--- src/rtl/spi_tick_master.sv ---
// spi_tick_master: synchronises a slow asynchronous tick and runs one SPI
// mode-0 master frame (MSB-first) per rising edge of that tick.
//
// Ports:
//   i_clk_in    system clock, all logic on posedge
//   i_rst_n     asynchronous active-low reset
//   i_tick_in   slow square wave, asynchronous to i_clk_in
//   i_tx_data   word to send, sampled on the frame start cycle
//   i_miso      SPI slave data in, sampled on sclk rising edges
//   o_sclk      SPI clock, idle low
//   o_mosi      SPI data out, changes only while sclk is low
//   o_cs_n      SPI chip select, active low
//   o_busy      high from frame start until cs_n returns high
//   o_rx_data   last received word, updated at frame end
//   o_rx_valid  one-cycle pulse when o_rx_data updates
//   o_overrun   sticky flag: a tick edge arrived while a frame was running
//   o_frame_cnt completed-frame counter, wraps at 16 bits
module spi_tick_master #(
    parameter int unsigned DATA_W   = 8,
    parameter int unsigned SCLK_DIV = 4
) (
    input  logic              i_clk_in,
    input  logic              i_rst_n,
    input  logic              i_tick_in,
    input  logic [DATA_W-1:0] i_tx_data,
    input  logic              i_miso,
    output logic              o_sclk,
    output logic              o_mosi,
    output logic              o_cs_n,
    output logic              o_busy,
    output logic [DATA_W-1:0] o_rx_data,
    output logic              o_rx_valid,
    output logic              o_overrun,
    output logic [15:0]       o_frame_cnt
);

    localparam int unsigned HC_W = (SCLK_DIV > 1) ? $clog2(SCLK_DIV) : 1;
    localparam int unsigned BC_W = $clog2(DATA_W + 1);
    localparam logic [HC_W-1:0] HC_LAST = HC_W'(SCLK_DIV - 1);
    localparam logic [BC_W-1:0] BC_LAST = BC_W'(DATA_W);

    typedef enum logic [1:0] {
        ST_IDLE,
        ST_SETUP,
        ST_SHIFT,
        ST_HOLD
    } state_t;

    state_t              r_state;
    logic                r_s1;
    logic                r_s2;
    logic                r_s3;
    logic [HC_W-1:0]     r_hc;
    logic [BC_W-1:0]     r_bc;
    logic [DATA_W-1:0]   r_tx_shift;
    logic [DATA_W-1:0]   r_rx_shift;
    logic                r_sclk;
    logic                r_mosi;
    logic                r_cs_n;
    logic                r_busy;
    logic [DATA_W-1:0]   r_rx_data;
    logic                r_rx_valid;
    logic                r_overrun;
    logic [15:0]         r_frame_cnt;

    logic                w_start;
    logic                w_half_end;
    logic [DATA_W-1:0]   w_tx_next;
    logic [DATA_W-1:0]   w_rx_next;

    assign w_start    = r_s2 & ~r_s3;
    assign w_half_end = (r_hc == HC_LAST);
    // Shift-based forms stay legal when DATA_W is 1.
    assign w_tx_next  = r_tx_shift << 1;
    assign w_rx_next  = (r_rx_shift << 1) | DATA_W'(i_miso);

    // Three-flop synchroniser; s3 delays s2 for rising-edge detection.
    always_ff @(posedge i_clk_in or negedge i_rst_n) begin
        if (!i_rst_n) begin
            r_s1 <= 1'b0;
            r_s2 <= 1'b0;
            r_s3 <= 1'b0;
        end else begin
            r_s1 <= i_tick_in;
            r_s2 <= r_s1;
            r_s3 <= r_s2;
        end
    end

    // Frame sequencer with registered SPI outputs.
    always_ff @(posedge i_clk_in or negedge i_rst_n) begin
        if (!i_rst_n) begin
            r_state     <= ST_IDLE;
            r_hc        <= '0;
            r_bc        <= '0;
            r_tx_shift  <= '0;
            r_rx_shift  <= '0;
            r_sclk      <= 1'b0;
            r_mosi      <= 1'b0;
            r_cs_n      <= 1'b1;
            r_busy      <= 1'b0;
            r_rx_data   <= '0;
            r_rx_valid  <= 1'b0;
            r_overrun   <= 1'b0;
            r_frame_cnt <= '0;
        end else begin
            r_rx_valid <= 1'b0;
            // Ticks never queue: any edge outside IDLE is dropped and flagged.
            if (w_start && (r_state != ST_IDLE)) begin
                r_overrun <= 1'b1;
            end
            case (r_state)
                ST_IDLE: begin
                    if (w_start) begin
                        r_tx_shift <= i_tx_data;
                        r_mosi     <= i_tx_data[DATA_W-1];
                        r_cs_n     <= 1'b0;
                        r_busy     <= 1'b1;
                        r_hc       <= '0;
                        r_state    <= ST_SETUP;
                    end
                end
                ST_SETUP: begin
                    if (w_half_end) begin
                        r_hc       <= '0;
                        r_sclk     <= 1'b1;
                        r_rx_shift <= w_rx_next;
                        r_bc       <= BC_W'(1);
                        r_state    <= ST_SHIFT;
                    end else begin
                        r_hc <= r_hc + 1'b1;
                    end
                end
                ST_SHIFT: begin
                    if (w_half_end) begin
                        r_hc <= '0;
                        if (!r_sclk) begin
                            r_sclk     <= 1'b1;
                            r_rx_shift <= w_rx_next;
                            r_bc       <= r_bc + 1'b1;
                        end else begin
                            r_sclk <= 1'b0;
                            if (r_bc == BC_LAST) begin
                                r_state <= ST_HOLD;
                            end else begin
                                r_tx_shift <= w_tx_next;
                                r_mosi     <= w_tx_next[DATA_W-1];
                            end
                        end
                    end else begin
                        r_hc <= r_hc + 1'b1;
                    end
                end
                ST_HOLD: begin
                    if (w_half_end) begin
                        r_hc        <= '0;
                        r_cs_n      <= 1'b1;
                        r_busy      <= 1'b0;
                        r_rx_data   <= r_rx_shift;
                        r_rx_valid  <= 1'b1;
                        r_frame_cnt <= r_frame_cnt + 16'd1;
                        r_state     <= ST_IDLE;
                    end else begin
                        r_hc <= r_hc + 1'b1;
                    end
                end
                default: r_state <= ST_IDLE;
            endcase
        end
    end

    assign o_sclk      = r_sclk;
    assign o_mosi      = r_mosi;
    assign o_cs_n      = r_cs_n;
    assign o_busy      = r_busy;
    assign o_rx_data   = r_rx_data;
    assign o_rx_valid  = r_rx_valid;
    assign o_overrun   = r_overrun;
    assign o_frame_cnt = r_frame_cnt;

endmodule
--- config.mk ---
export PLATFORM = ihp-sg13g2
export DESIGN_NAME = spi_tick_master
export DESIGN_NICKNAME = d
export VERILOG_FILES = /design/src/rtl/spi_tick_master.sv
export SDC_FILE = /design/constraint.sdc
export NUM_CORES = 1
export LEC_CHECK = 0
export ABC_AREA = 1
export BUFFER_PORTS_ARGS = -buffer_cell sg13g2_buf_2
export CORE_ASPECT_RATIO = 2
export CORE_UTILIZATION = 50
export CTS_BUF_LIST = sg13g2_buf_8
export DETAILED_ROUTE_END_ITERATION = 8
export PLACE_DENSITY = 0.74
export SYNTH_ARGS = -nofsm -noshare
export SYNTH_HDL_FRONTEND = slang
export SYNTH_SLANG_ARGS = --single-unit
--- constraint.sdc ---
create_clock -name i_clk_in -period 2.2 [get_ports i_clk_in]
set_input_delay 0 -clock i_clk_in [delete_from_list [all_inputs] [get_ports i_clk_in]]
set_output_delay 0 -clock i_clk_in [all_outputs]
set_load 0.05 [all_outputs]
==> results.txt, run 1 <==
The flow ran to the end, and the final reports show no timing, DRC or antenna violations. Among all flip-flop cells after synthesis, the most frequent one is dfrbpq_1. The analysis attributes to cell leakage a power of 230 nW. At the end of routability-driven placement, the weighted congestion stood at 0.481.

The wire length on Metal4 is 25 um. The run gives 0 as the final-report setup violation count. Across the run, the number of max-cap violations was 0. The final route contains 1715 vias. The warning count from the yosys run came out at 1. Data required time at the worst endpoint: 2.25 ns. Of the post-synthesis cell area, the dominant cell type holds 63.6%. The logs give 15.9% for the Metal2 capacity usage during global routing and 0% for the global-route track usage on Metal4. Gates resized during post-CTS repair numbered 0. For this block, the routed nets add up to 6640 um of wire.

The Metal3 wirelength from detailed routing is 2620 um. Traced cell by cell, the critical path runs through nand2_1 -> nor3_2 -> nand4_1 -> nor3_2 -> nand3_1 -> nor3_2 -> nand3_1 -> xnor2_1. In this run, synthesis produced a sequential element count of 56. Number of global-route vias before repair: 1796.

Summing internal, switching and leakage power gives 3.28 mW. Global routing used 5.85% of the available tracks across all layers. The floorplan step defined a die boundary enclosing 16700 sq um.

Power spread over the standard cell area amounts to 652 nW/um^2. The layer flagged by global routing as most heavily used is Metal2. Clock skew on the completed layout was measured at 0.00367 ns. The starting density of the core is 51.4%. The tree is rooted in a buf_8. The cell count after synthesis came out at 243. In the post-synthesis netlist, the cell with the most instances is dfrbpq_1. Setup slack closes at 0.509 ns. The synthesized netlist occupies a cell area of 4310 sq um. Of all nets on the critical path, the largest fanout is 4. The tools report the sink count of the clock tree as 56. The number of buffer cells added on primary ports is 41, and the number of buffer and inverter stages on the critical path is 0. The cell at the slowest stage of the critical path is nand4_1. The path class of the tightest hold or removal check is in2async. Among cell families on the critical path, the largest total delay comes from simple AND/OR/NAND/NOR gates. At the pin with the least slew margin, the transition time is 0.250 ns.

The tools report the top-level port count as 42. The number of remaining DRC errors is 0, and the die extent in y is 166 um. The worst setup path is captured at a flop.

Each instance of the synthesized netlist takes up on average 17.7 sq um. At the worst endpoint, the arrival time is 1.75 ns. The number of max-fanout violations in the final report was 0; the final count of hold timing violations was 0. For the number of standard-cell rows in the floorplan, the log shows 34. The part of the Yosys area used for sequential elements was 63.6%. The maximum single-stage delay on the critical path was 0.24 ns.

The first global-routing pass estimated 10800 um of wire. In this run the tightest slew margin relative to its limit is 90.0%. The routing usage on Metal3 was 8.08%. STA classifies the critical path startpoint as a flop. Setup TNS: 0 ns. At the placement stage, the worst setup path has a slack of 0.572 ns. The dominant cell type by count on the critical path was nor3_2. Dividing the detail-routed via count by the number of cells gives 5.57. The number of nets handed over by synthesis was 255. After legalization and detailed placement, the total HPWL measured 5250 um.

The initial antenna violation count is 0. The type of the worst setup path was reg2reg. The count of different cell masters after synthesis is 22.

The clock passes through at most 2 buffers. The run gives 0 as the final global-route overflow total. Setup repair after global routing left no endpoint under its margin. The mean routed wirelength per cell came out at 21.5 um.

Clock latency on the worst-skew pair, taken at its later pin, is 0.18 ns. Tap insertion was completed with 0 tapcells. The area growth from synthesis to final layout came out at 16.7%.

The ratio of cells with drive above 1 in the final layout is 17.9%. In this run, the number of DRC markers left after iteration 0 of detailed routing was 67. The number of clock buffers added by TritonCTS is 9. In the finished design, the share of the clock period the worst path needs comes to 76.9%. TritonCTS built the clock tree. For the final max-slew violation count, the log shows 0. After layout, the minimum clock period comes to 1.69 ns. At the end of the flow, the number of nets in the layout was 322. The core region is 8390 sq um.

Largest net degree at the start of global routing: 9. The logs give 0.0595 ns for the final-layout worst hold slack and 3 for the maximum level of the CTS H-tree. The number of antenna diodes is 0, and the clock edge transition at the registers on the reported setup and hold paths is 0.03 ns. The run gives 6.69 mV as the worst IR drop on VDD. Counting instances in the post-synthesis netlist gives the leading cell types as dfrbpq_1 (56), inv_1 (37), a21oi_1 (25). By area the synthesized netlist is led by dfrbpq_1 (64%), a21oi_1 (5.3%), o21ai_1 (5.0%), inv_1 (4.7%), nand2_1 (4.0%).

Once detail routing completed, the nets flagged for antenna violations numbered 0. For this block, wires on Metal2 add up to 3990 um. From left edge to right edge, the die measures 101 um.

Dominant cell type by area after synthesis: dfrbpq_1. The logs give 4 for the first-pass iteration count of the detailed router and 591 MHz for the maximum clock frequency.
-- what timing repair did --
| item | CTS | global route |
|---|---|---|
| setup buffers | 0 | 0 |
| hold buffers | 3 | 0 |
| hold endpoints to repair | 3 | 0 |
-- worst paths after layout --
check / from / to / slack [ns] / depth (start not counted)
setup / recovery: o_frame_cnt[0] / o_frame_cnt[15] / 0.51 / 8
hold / removal: i_rst_n / r_bc[1] / 0.06 / 1
setup reg to reg: o_frame_cnt[0] / o_frame_cnt[15] / 0.51 / 8
hold reg to reg: r_s1 / r_s2 / 0.19 / 0
max in group asynchronous: i_rst_n / o_frame_cnt[7] / 1.45 / 4
min in group i_clk_in: i_tx_data[7] / o_mosi / 0.06 / 3
-- routing by layer --
| layer | part of all wire (%) | vias up |
|---|---|---|
| Metal2 | 60 | 739 |
| Metal4 | 0.38 | 0 |
| Metal5 | 0 | - |
| Metal1 | - | 968 |
| Metal3 | 40 | 8 |
-- worst reg2reg max path, stage delays in order, from the launching register on --
cell	delay [ns]
dfrbpq_1	0.22
nand2_1	0.12
nor3_2	0.13
nand4_1	0.24
nor3_2	0.19
nand3_1	0.24
nor3_2	0.19
nand3_1	0.13
xnor2_1	0.11
-- power by group --
group / internal, mW / switching, mW
combinational: 0.257 / 0.553
clock: 0.301 / 0.221
sequential: 1.84 / 0.114
-- stage by stage --
step / instance area, sq um / cells / utilization, %
after detailed placement: 4770 / 296 / 56.9
after floorplan: 4310 / 243 / -
after CTS: 5030 / 308 / 60.0
after global routing: 5030 / 308 / 60.0
final: 5030 / 308 / 60.0
after global placement: 4770 / 296 / 56.9
-- cell type report --
class	count	area, sq um
repair buffers	63	559
flip-flops and latches	56	2740
fillers	469	3360
multi-input cells	143	1320
clock buffers	9	212
inverters	37	201
-- cell usage in the layout, fill, tap and decap left out --
cell	synthesis	layout
inv_1	37	37
nand3_1	7	7
nand3b_1	2	2
buf_1	7	19
nand2_1	24	24
nor3_2	3	3
nor3_1	6	6
xor2_1	1	1
nor2_2	1	1
buf_8	0	9
dlygate4sd3_1	0	3
dfrbpq_1	56	56
nor4_1	1	1
and2_1	1	1
nand2b_1	3	3
a21oi_1	25	25
nand2_2	1	1
nor2b_1	5	5
buf_2	0	41
a221oi_1	1	1
o21ai_1	24	24
nor2_1	24	24
a21o_1	2	2
xnor2_1	9	9
nand4_1	3	3
-- flip-flops by register name, indices dropped and copies added, names as in the netlist --
name and count:
o_busy 1, o_cs_n 1, o_frame_cnt 16, o_mosi 1
o_overrun 1, o_rx_data 8, o_rx_valid 1, o_sclk 1
r_bc 4, r_hc 2, r_rx_shift 8, r_s1 1
r_s2 1, r_s3 1, r_state 2, r_tx_shift 7
-- cells by family (layout without fill, tap and decap cells) --
group,count (synthesis),count (layout),synth area share [%]
xor+xnor,10,10,3.37
buf+inv,44,109,5.85
flops,56,56,63.6
simple gates,81,81,15.9
compound gates,52,52,11.2
Note: power is estimated with default switching activity, not from simulation.
==> run 2: changes to the inputs <==
PLACE_DENSITY = 0.77   (was 0.74)
clock period = 1.5 ns   (was 2.2 ns; I/O delays follow)
==> results.txt, run 2 (synthesized netlist as in run 1, its figures left out) <==
The die extent in x came out at 101 um (unchanged). The source of the worst register-to-register timing path is o_frame_cnt[0]. The run gives 717 MHz (+21%) as the maximum clock frequency. The cell at the root of the clock tree is buf_8. The number of global-route vias before repair is 1796 (unchanged), and the final-layout fill cell count is 449 (-4.3%). The number of antenna diodes was 0 (unchanged); the full die area was 16700 sq um (unchanged). The worst max-slew margin expressed relative to the limit was 91.1% (+1.1 points); the largest net degree at the start of global routing was 9 (unchanged). The setup TNS is 0 ns (unchanged), and the number of remaining DRC errors is 0 (unchanged). The number of buffer and inverter stages on the critical path came out at 0 (unchanged).

The net load switching power was 1.33 mW (+49%). The run gives 4830 sq um (+1.2%) as the area after detailed placement. The via-per-instance ratio is 5.42 (-2.7%), and the first-pass iteration count of the detailed router is 4 (unchanged).

Traced cell by cell, the critical path runs through nand2_2 -> nor3_2 -> nand4_1 -> nor3_2 -> nand3_1 -> nor3_2 -> nand3_1 -> xnor2_1. Routing usage on Metal3: 7.56% (-0.52 points). The logs give 0 (unchanged) for the final max-slew violation count and 3 (unchanged) for the maximum level of the CTS H-tree.

For the clock latency reported for the late side of the worst-skew pair, the log shows 0.17 ns (about the same). The tools report the hold path startpoint as i_tx_data[7]. Starting density of the core: 51.4% (unchanged).

The logs give 8390 sq um (unchanged) for the floorplan core area and 0 (unchanged) for the tap cell count. The number of flip-flops under the largest register name was 16 (unchanged); the area growth from synthesis to final layout was 19.9%. The tools report the first element of the critical path as o_frame_cnt[0]. Number of max-fanout violations in the final report: 0 (unchanged).

The logs give 3.54 mW (+48%) for the design internal power and 5380 um (+2.4%) for the detailed placer's ending HPWL. The antenna violation net count after detailed routing is 0 (unchanged), and the net count reported at finish is 333 (+3.4%). By instance count, the cell type seen most on the critical path is nor3_2. The logs give 125 (+87%) for the number of design-rule violations left by the first detailed-router iteration and 11100 um (+2.3%) for the first-pass GRT wire length. The tools report the type of element capturing the critical path as a flop. The logs give 17.2% (+1.3 points) for the Metal2 capacity usage during global routing and 1.44 ns (-0.31 ns) for the data arrival at the endpoint of the critical path. The cell at the slowest stage of the critical path is dfrbpq_2. The clock network power share was 16.3% (+0.4 points).

The most common cell after layout, fill and taps aside is dfrbpq_1. The mean routed wirelength per cell was 20.9 um (-3.1%); the combinational fraction of design power was 24.9% (+0.2 points). The power density over the cells came out at 942 nW/um^2 (+44%). The final global-route overflow total was 0 (unchanged).

The tools report the area of combinational cells with multiple inputs as 1320 sq um (+0.28%). The flow ran to the end, and the final reports show no timing, DRC or antenna violations. The maximum single-stage delay on the critical path came out at 0.21 ns (-0.03 ns). The logs give 34 (unchanged) for the number of standard-cell rows in the floorplan and 0 (unchanged) for the initial antenna violation count. The number of buffers inserted during clock tree synthesis is 9 (unchanged), and the worst IR drop on VDD is 21.1 mV (+210%). The clock skew after layout came out at 0.00247 ns (-0.00120 ns).

In this design, the largest share of critical-path delay is due to simple AND/OR/NAND/NOR gates. For the max capacitance violation total, the log shows 0 (unchanged). The die extent in y is 166 um (unchanged), and the part of the total power dissipated in sequential elements is 58.7% (-0.7 points). The tools report the total number of vias as 1767 (+3.0%). The type of origin of the critical path is a flop. The tools report the total routed wirelength as 6810 um (+2.6%). Final-report setup violation count: 0 (unchanged). The worst-path maximum fanout is 4 (unchanged). The tightest min-delay check is of the in2reg type. The run gives 5170 sq um (+2.7%) as the summed area of non-filler cells in the final layout. The tools report the global-route track usage on Metal4 as 0.0275% (+0.027 points). The run gives 56 (unchanged) as the sink count of the clock tree. The worst setup path is of the reg2reg kind.

In the layout the commonest cells are dfrbpq_1 (52), inv_1 (44), buf_2 (41), buf_1 (29), a21oi_1 (25). The top-level port count was 42 (unchanged); the number of buffer cells added on primary ports was 41 (unchanged). The final critical path time including I/O delays and setup is 1.39 ns (-0.296 ns). The portion of the clock cycle consumed by the worst path in the final layout was 93.0% (+16 points); the leakage power of the design was 227 nW (-1.2%).

The run gives 0.490 (+1.9%) as the final estimated routing congestion in global placement. The transition time of the tightest slew-check pin works out to 0.222 ns (-0.0284 ns). The area taken by flip-flops and latches is 2750 sq um (+0.26%). TritonCTS built the clock tree. The clock edge transition at the registers on the reported setup and hold paths came out at 0.03 ns (about the same). The final count of hold timing violations is 0 (unchanged). The run gives 6.00% (+0.15 points) as the total routing usage reported by global routing. The proportion of total power due to net switching is 27.3% (+0.19 points), and the number of buffers between clock root and the deepest sink is 2 (unchanged). The peak-usage layer in the global routing report was Metal2. The data required time at the worst endpoint is 1.55 ns (-0.70 ns), and the ratio of cells with drive above 1 in the final layout is 18.4% (+0.55 points).
-- run 2: cell type report --
class,count,area share (%)
Sequential cell,56,53.2
Multi-Input combinational cell,143,25.5
Timing Repair Buffer,74,12.5
Clock buffer,9,4.11
Inverter,37,3.89
Clock inverter,7,0.737
-- run 2: per-layer routing --
metal   share of wire (%)  wire [um]  vias up
Metal1                  -          -      992
Metal2                 62       4200      755
Metal3                 37       2500       20
Metal4                1.5        105        0
Metal5                  0          0        -
-- run 2: repair_timing --
item / 4_1_cts / 5_1_grt
endpoints found under the hold margin: 4 / 0
setup buffers: 0 / 3
resized for setup: 0 / 1
hold buffers: 4 / 0
endpoints found under the setup margin: 0 / 2
-- run 2: worst paths after layout --
kind	endpoint	slack, ns	depth (start not counted)
max	o_frame_cnt[15]	0.11	8
min	o_mosi	0.06	3
max reg2reg	o_frame_cnt[15]	0.11	8
min reg2reg	r_s2	0.19	0
max in group asynchronous	o_frame_cnt[11]	0.61	4
min in group asynchronous	r_rx_shift[0]	0.37	2
-- run 2: worst min-delay path: cells and delay by family --
family	cells	cell delay [ns]
compound gates	2	0.15
buf+inv	1	0.06
-- run 2: power by group through the flow --
stage / sequential (mW) / clock, mW / combinational, mW
2_1_floorplan: 3.14 / 0 / 0.565
3_3_place_gp: 2.86 / 0 / 1.18
3_5_place_dp: 2.88 / 0 / 1.21
4_1_cts: 2.86 / 0.812 / 1.23
5_1_grt: 2.91 / 0.867 / 1.35
6_report: 2.86 / 0.795 / 1.21
-- run 2: through the flow --
step           setup slack, ns  hold slack [ns]  std cells  util, %  total power, mW
6_report                 0.105           0.0625        326     61.6             4.87
5_1_grt               -0.00697           0.0499        326     61.6             5.12
4_1_cts                 0.0635           0.0469        323     61.3             4.90
3_5_place_dp            0.0861           0.0918        303     57.6             4.09
3_3_place_gp             0.160           0.0926        303     57.6             4.04
2_1_floorplan         -0.00916           0.0322        243        -             3.71
==> run 3: changes to the inputs <==
CORE_UTILIZATION = 51   (was 50)
PLACE_DENSITY = 0.79   (was 0.77)
clock period = 1.1 ns   (was 1.5 ns; I/O delays follow)
==> results.txt, run 3 (synthesized netlist as in run 1, its figures left out) <==
For the detailed placer's ending HPWL, the log shows 5550 um (+3.2%). The final reports fail on negative setup slack. The worst IR drop on VDD came out at 38.0 mV (+81%). The kind of cell adding the most delay to the critical path was simple AND/OR/NAND/NOR gates. Number of flip-flops under the largest register name: 16 (unchanged).

The clock skew after layout is 0.00258 ns (+0.000113 ns). The max capacitance violation total is 0 (unchanged), and the number of global-route vias before repair is 1969 (+9.6%). Power density over the cells: 1290 nW/um^2 (+37%). The first-pass iteration count of the detailed router was 4 (unchanged); the antenna violation net count after detailed routing was 0 (unchanged). The number of antenna diodes was 0 (unchanged); the ratio of cells with drive above 1 in the final layout was 32.4% (+14 points).

The tools report the setup TNS as -0.746 ns (-0.746 ns). The total routing usage reported by global routing was 6.72% (+0.72 points); the clock latency reported for the late side of the worst-skew pair was 0.17 ns (about the same). The number of buffers between clock root and the deepest sink was 2 (unchanged); the total number of vias was 2003 (+13%).

The tools report the data arrival at the endpoint of the critical path as 1.25 ns (-0.19 ns). For the Metal3 wirelength from detailed routing, the log shows 2830 um (+13%). Cell at the slowest stage of the critical path: dfrbpq_2. The run gives 840 MHz (+17%) as the maximum clock frequency.

The portion of the clock cycle consumed by the worst path in the final layout was 108% (+15 points); the maximum level of the CTS H-tree was 3 (unchanged). The tools report the final-report setup violation count as 12 (+12). Number of buffer cells added on primary ports: 41 (unchanged). The largest net degree at the start of global routing was 9 (unchanged). The net count reported at finish came out at 365 (+9.6%).

The via-per-instance ratio is 5.59 (+3.2%). STA classifies the critical path endpoint as a flop. Leaving out fill and tap cells, the most frequent cell in the layout is buf_2. The final estimated routing congestion in global placement is 0.486 (-0.69%), and the number of design-rule violations left by the first detailed-router iteration is 105 (-16%). The data required time at the worst endpoint was 1.16 ns (-0.39 ns); the worst max-slew margin expressed relative to the limit was 90.2% (-0.93 points).

The logs give 16500 sq um (-1.4%) for the full die area and 197 nW (-13%) for the leakage power of the design. The area growth from synthesis to layout is 34.8%. The min-delay analysis places its worst path in the category in2reg. The clock edge transition at the registers on the reported setup and hold paths is 0.03 ns (about the same). The tools report the final global-route overflow total as 0 (unchanged).

TritonCTS built the clock tree. The final critical path time including I/O delays and setup came out at 1.19 ns (-0.204 ns). Setup repair after global routing could not meet its margin everywhere. The transition time of the tightest slew-check pin works out to 0.245 ns (+0.0233 ns). The number of buffers inserted during clock tree synthesis was 9 (unchanged); the mean routed wirelength per cell was 22.1 um (+6.0%). Setup slack after placement: -0.172 ns (-0.258 ns).

The starting density of the core is 52.2% (+0.77 points), and the sink count of the clock tree is 56 (unchanged). Floorplan core area: 8270 sq um (-1.5%). The die extent in x is 100 um (-0.64%), and the final-layout worst hold slack is 0.0573 ns (-0.00524 ns). The final-layout fill cell count was 378 (-16%).

The run finished, with violations left. The tools report the setup slack after layout as -0.0908 ns (-0.196 ns). The worst-path maximum fanout was 3 (-1); the final count of hold timing violations was 0 (unchanged). The tools report the wire length on Metal4 as 247 um (+140%). The tools report the cell at the root of the clock tree as buf_8.

Number of remaining DRC errors: 0 (unchanged). The top-level port count was 42 (unchanged). The tap cell count is 0 (unchanged), and the number of buffer and inverter stages on the critical path is 0 (unchanged). The dominant cell type by count on the critical path was nor3_2. The type of the worst setup path is reg2reg. The final max-slew violation count is 0 (unchanged). The type of origin of the critical path is a flop. The library cells used most frequently in the layout, excluding fill and tap cells, are buf_2 (51), dfrbpq_1 (48), inv_1 (40), buf_1 (39), o21ai_1 (24). The tools report the total routed wirelength as 7920 um (+16%). The run gives 11900 um (+7.2%) as the first-pass GRT wire length. The number of standard-cell rows in the floorplan is 34 (unchanged). The routed length on Metal2 is 4850 um (+15%), and the maximum single-stage delay on the critical path is 0.19 ns (-0.02 ns). The signal on the critical path passes through nand2_2 -> nor3_2 -> nand4_1 -> nor3_2 -> nand3_1 -> nor3_2 -> nand3_1 -> xnor2_1. The die extent in y is 165 um (-0.78%).

The number of max-fanout violations in the final report is 0 (unchanged), and the initial antenna violation count is 0 (unchanged).
-- run 3: repair_timing --
action / CTS / global route
setup buffers: 2 / 6
gates resized for setup: 13 / 52
pin swaps: 2 / 12
hold endpoints to repair: 3 / 0
endpoints found under the setup margin: 22 / 31
hold buffers: 3 / 0
-- run 3: path summary, 6_finish.rpt --
kind,slack [ns],end,cells after the start,start
worst min register to register,0.19,r_s2,0,r_s1
worst min-delay path,0.06,o_mosi,3,i_tx_data[7]
min in group asynchronous,0.07,r_rx_shift[7],1,i_rst_n
worst max-delay path,-0.09,o_frame_cnt[15],8,o_frame_cnt[0]
worst max register to register,-0.09,o_frame_cnt[15],8,o_frame_cnt[0]
max in group asynchronous,0.63,o_frame_cnt[10],3,i_rst_n
-- run 3: stage by stage --
| step | std cells | cell area (sq um) | utilization (%) | power [mW] |
|---|---|---|---|---|
| 3_5_place_dp | 331 | 5080 | 61.4 | 5.76 |
| 6_report | 358 | 5810 | 70.3 | 7.50 |
| 5_1_grt | 358 | 5810 | 70.3 | 7.85 |
| 2_1_floorplan | 243 | 4340 | - | 5.08 |
| 3_3_place_gp | 331 | 5080 | 61.4 | 5.68 |
| 4_1_cts | 352 | 5450 | 66.0 | 6.95 |
-- run 3: worst register-to-register path: stages, from the launching register on --
cell and delay [ns]:
dfrbpq_2 0.19, nand2_2 0.06, nor3_2 0.10, nand4_1 0.15
nor3_2 0.11, nand3_1 0.13, nor3_2 0.13, nand3_1 0.11
xnor2_1 0.10
-- run 3: report_power, final --
group / total [mW] / internal, mW / switching, mW
clock network: 1.11 / 0.622 / 0.487
registers: 3.93 / 3.69 / 0.234
logic: 2.46 / 1.06 / 1.40
total: 7.50 / 5.38 / 2.12
-- run 3: cell type report --
cell class | count | area (sq um) | area share [%]
clock buffers | 9 | 212 | 3.65
clock inverters | 7 | 38.1 | 0.655
inverters | 37 | 220 | 3.78
repair buffers | 106 | 1160 | 19.9
flip-flops and latches | 56 | 2760 | 47.4
multi-input cells | 143 | 1430 | 24.6
-- run 3: metal layers --
layer / GRT usage, % / part of all wire, % / vias up
Metal1: - / - / 1058
Metal2: 19.7 / 61 / 896
Metal3: 8.33 / 36 / 49
Metal4: 0.146 / 3.1 / 0
Metal5: 0 / 0 / -
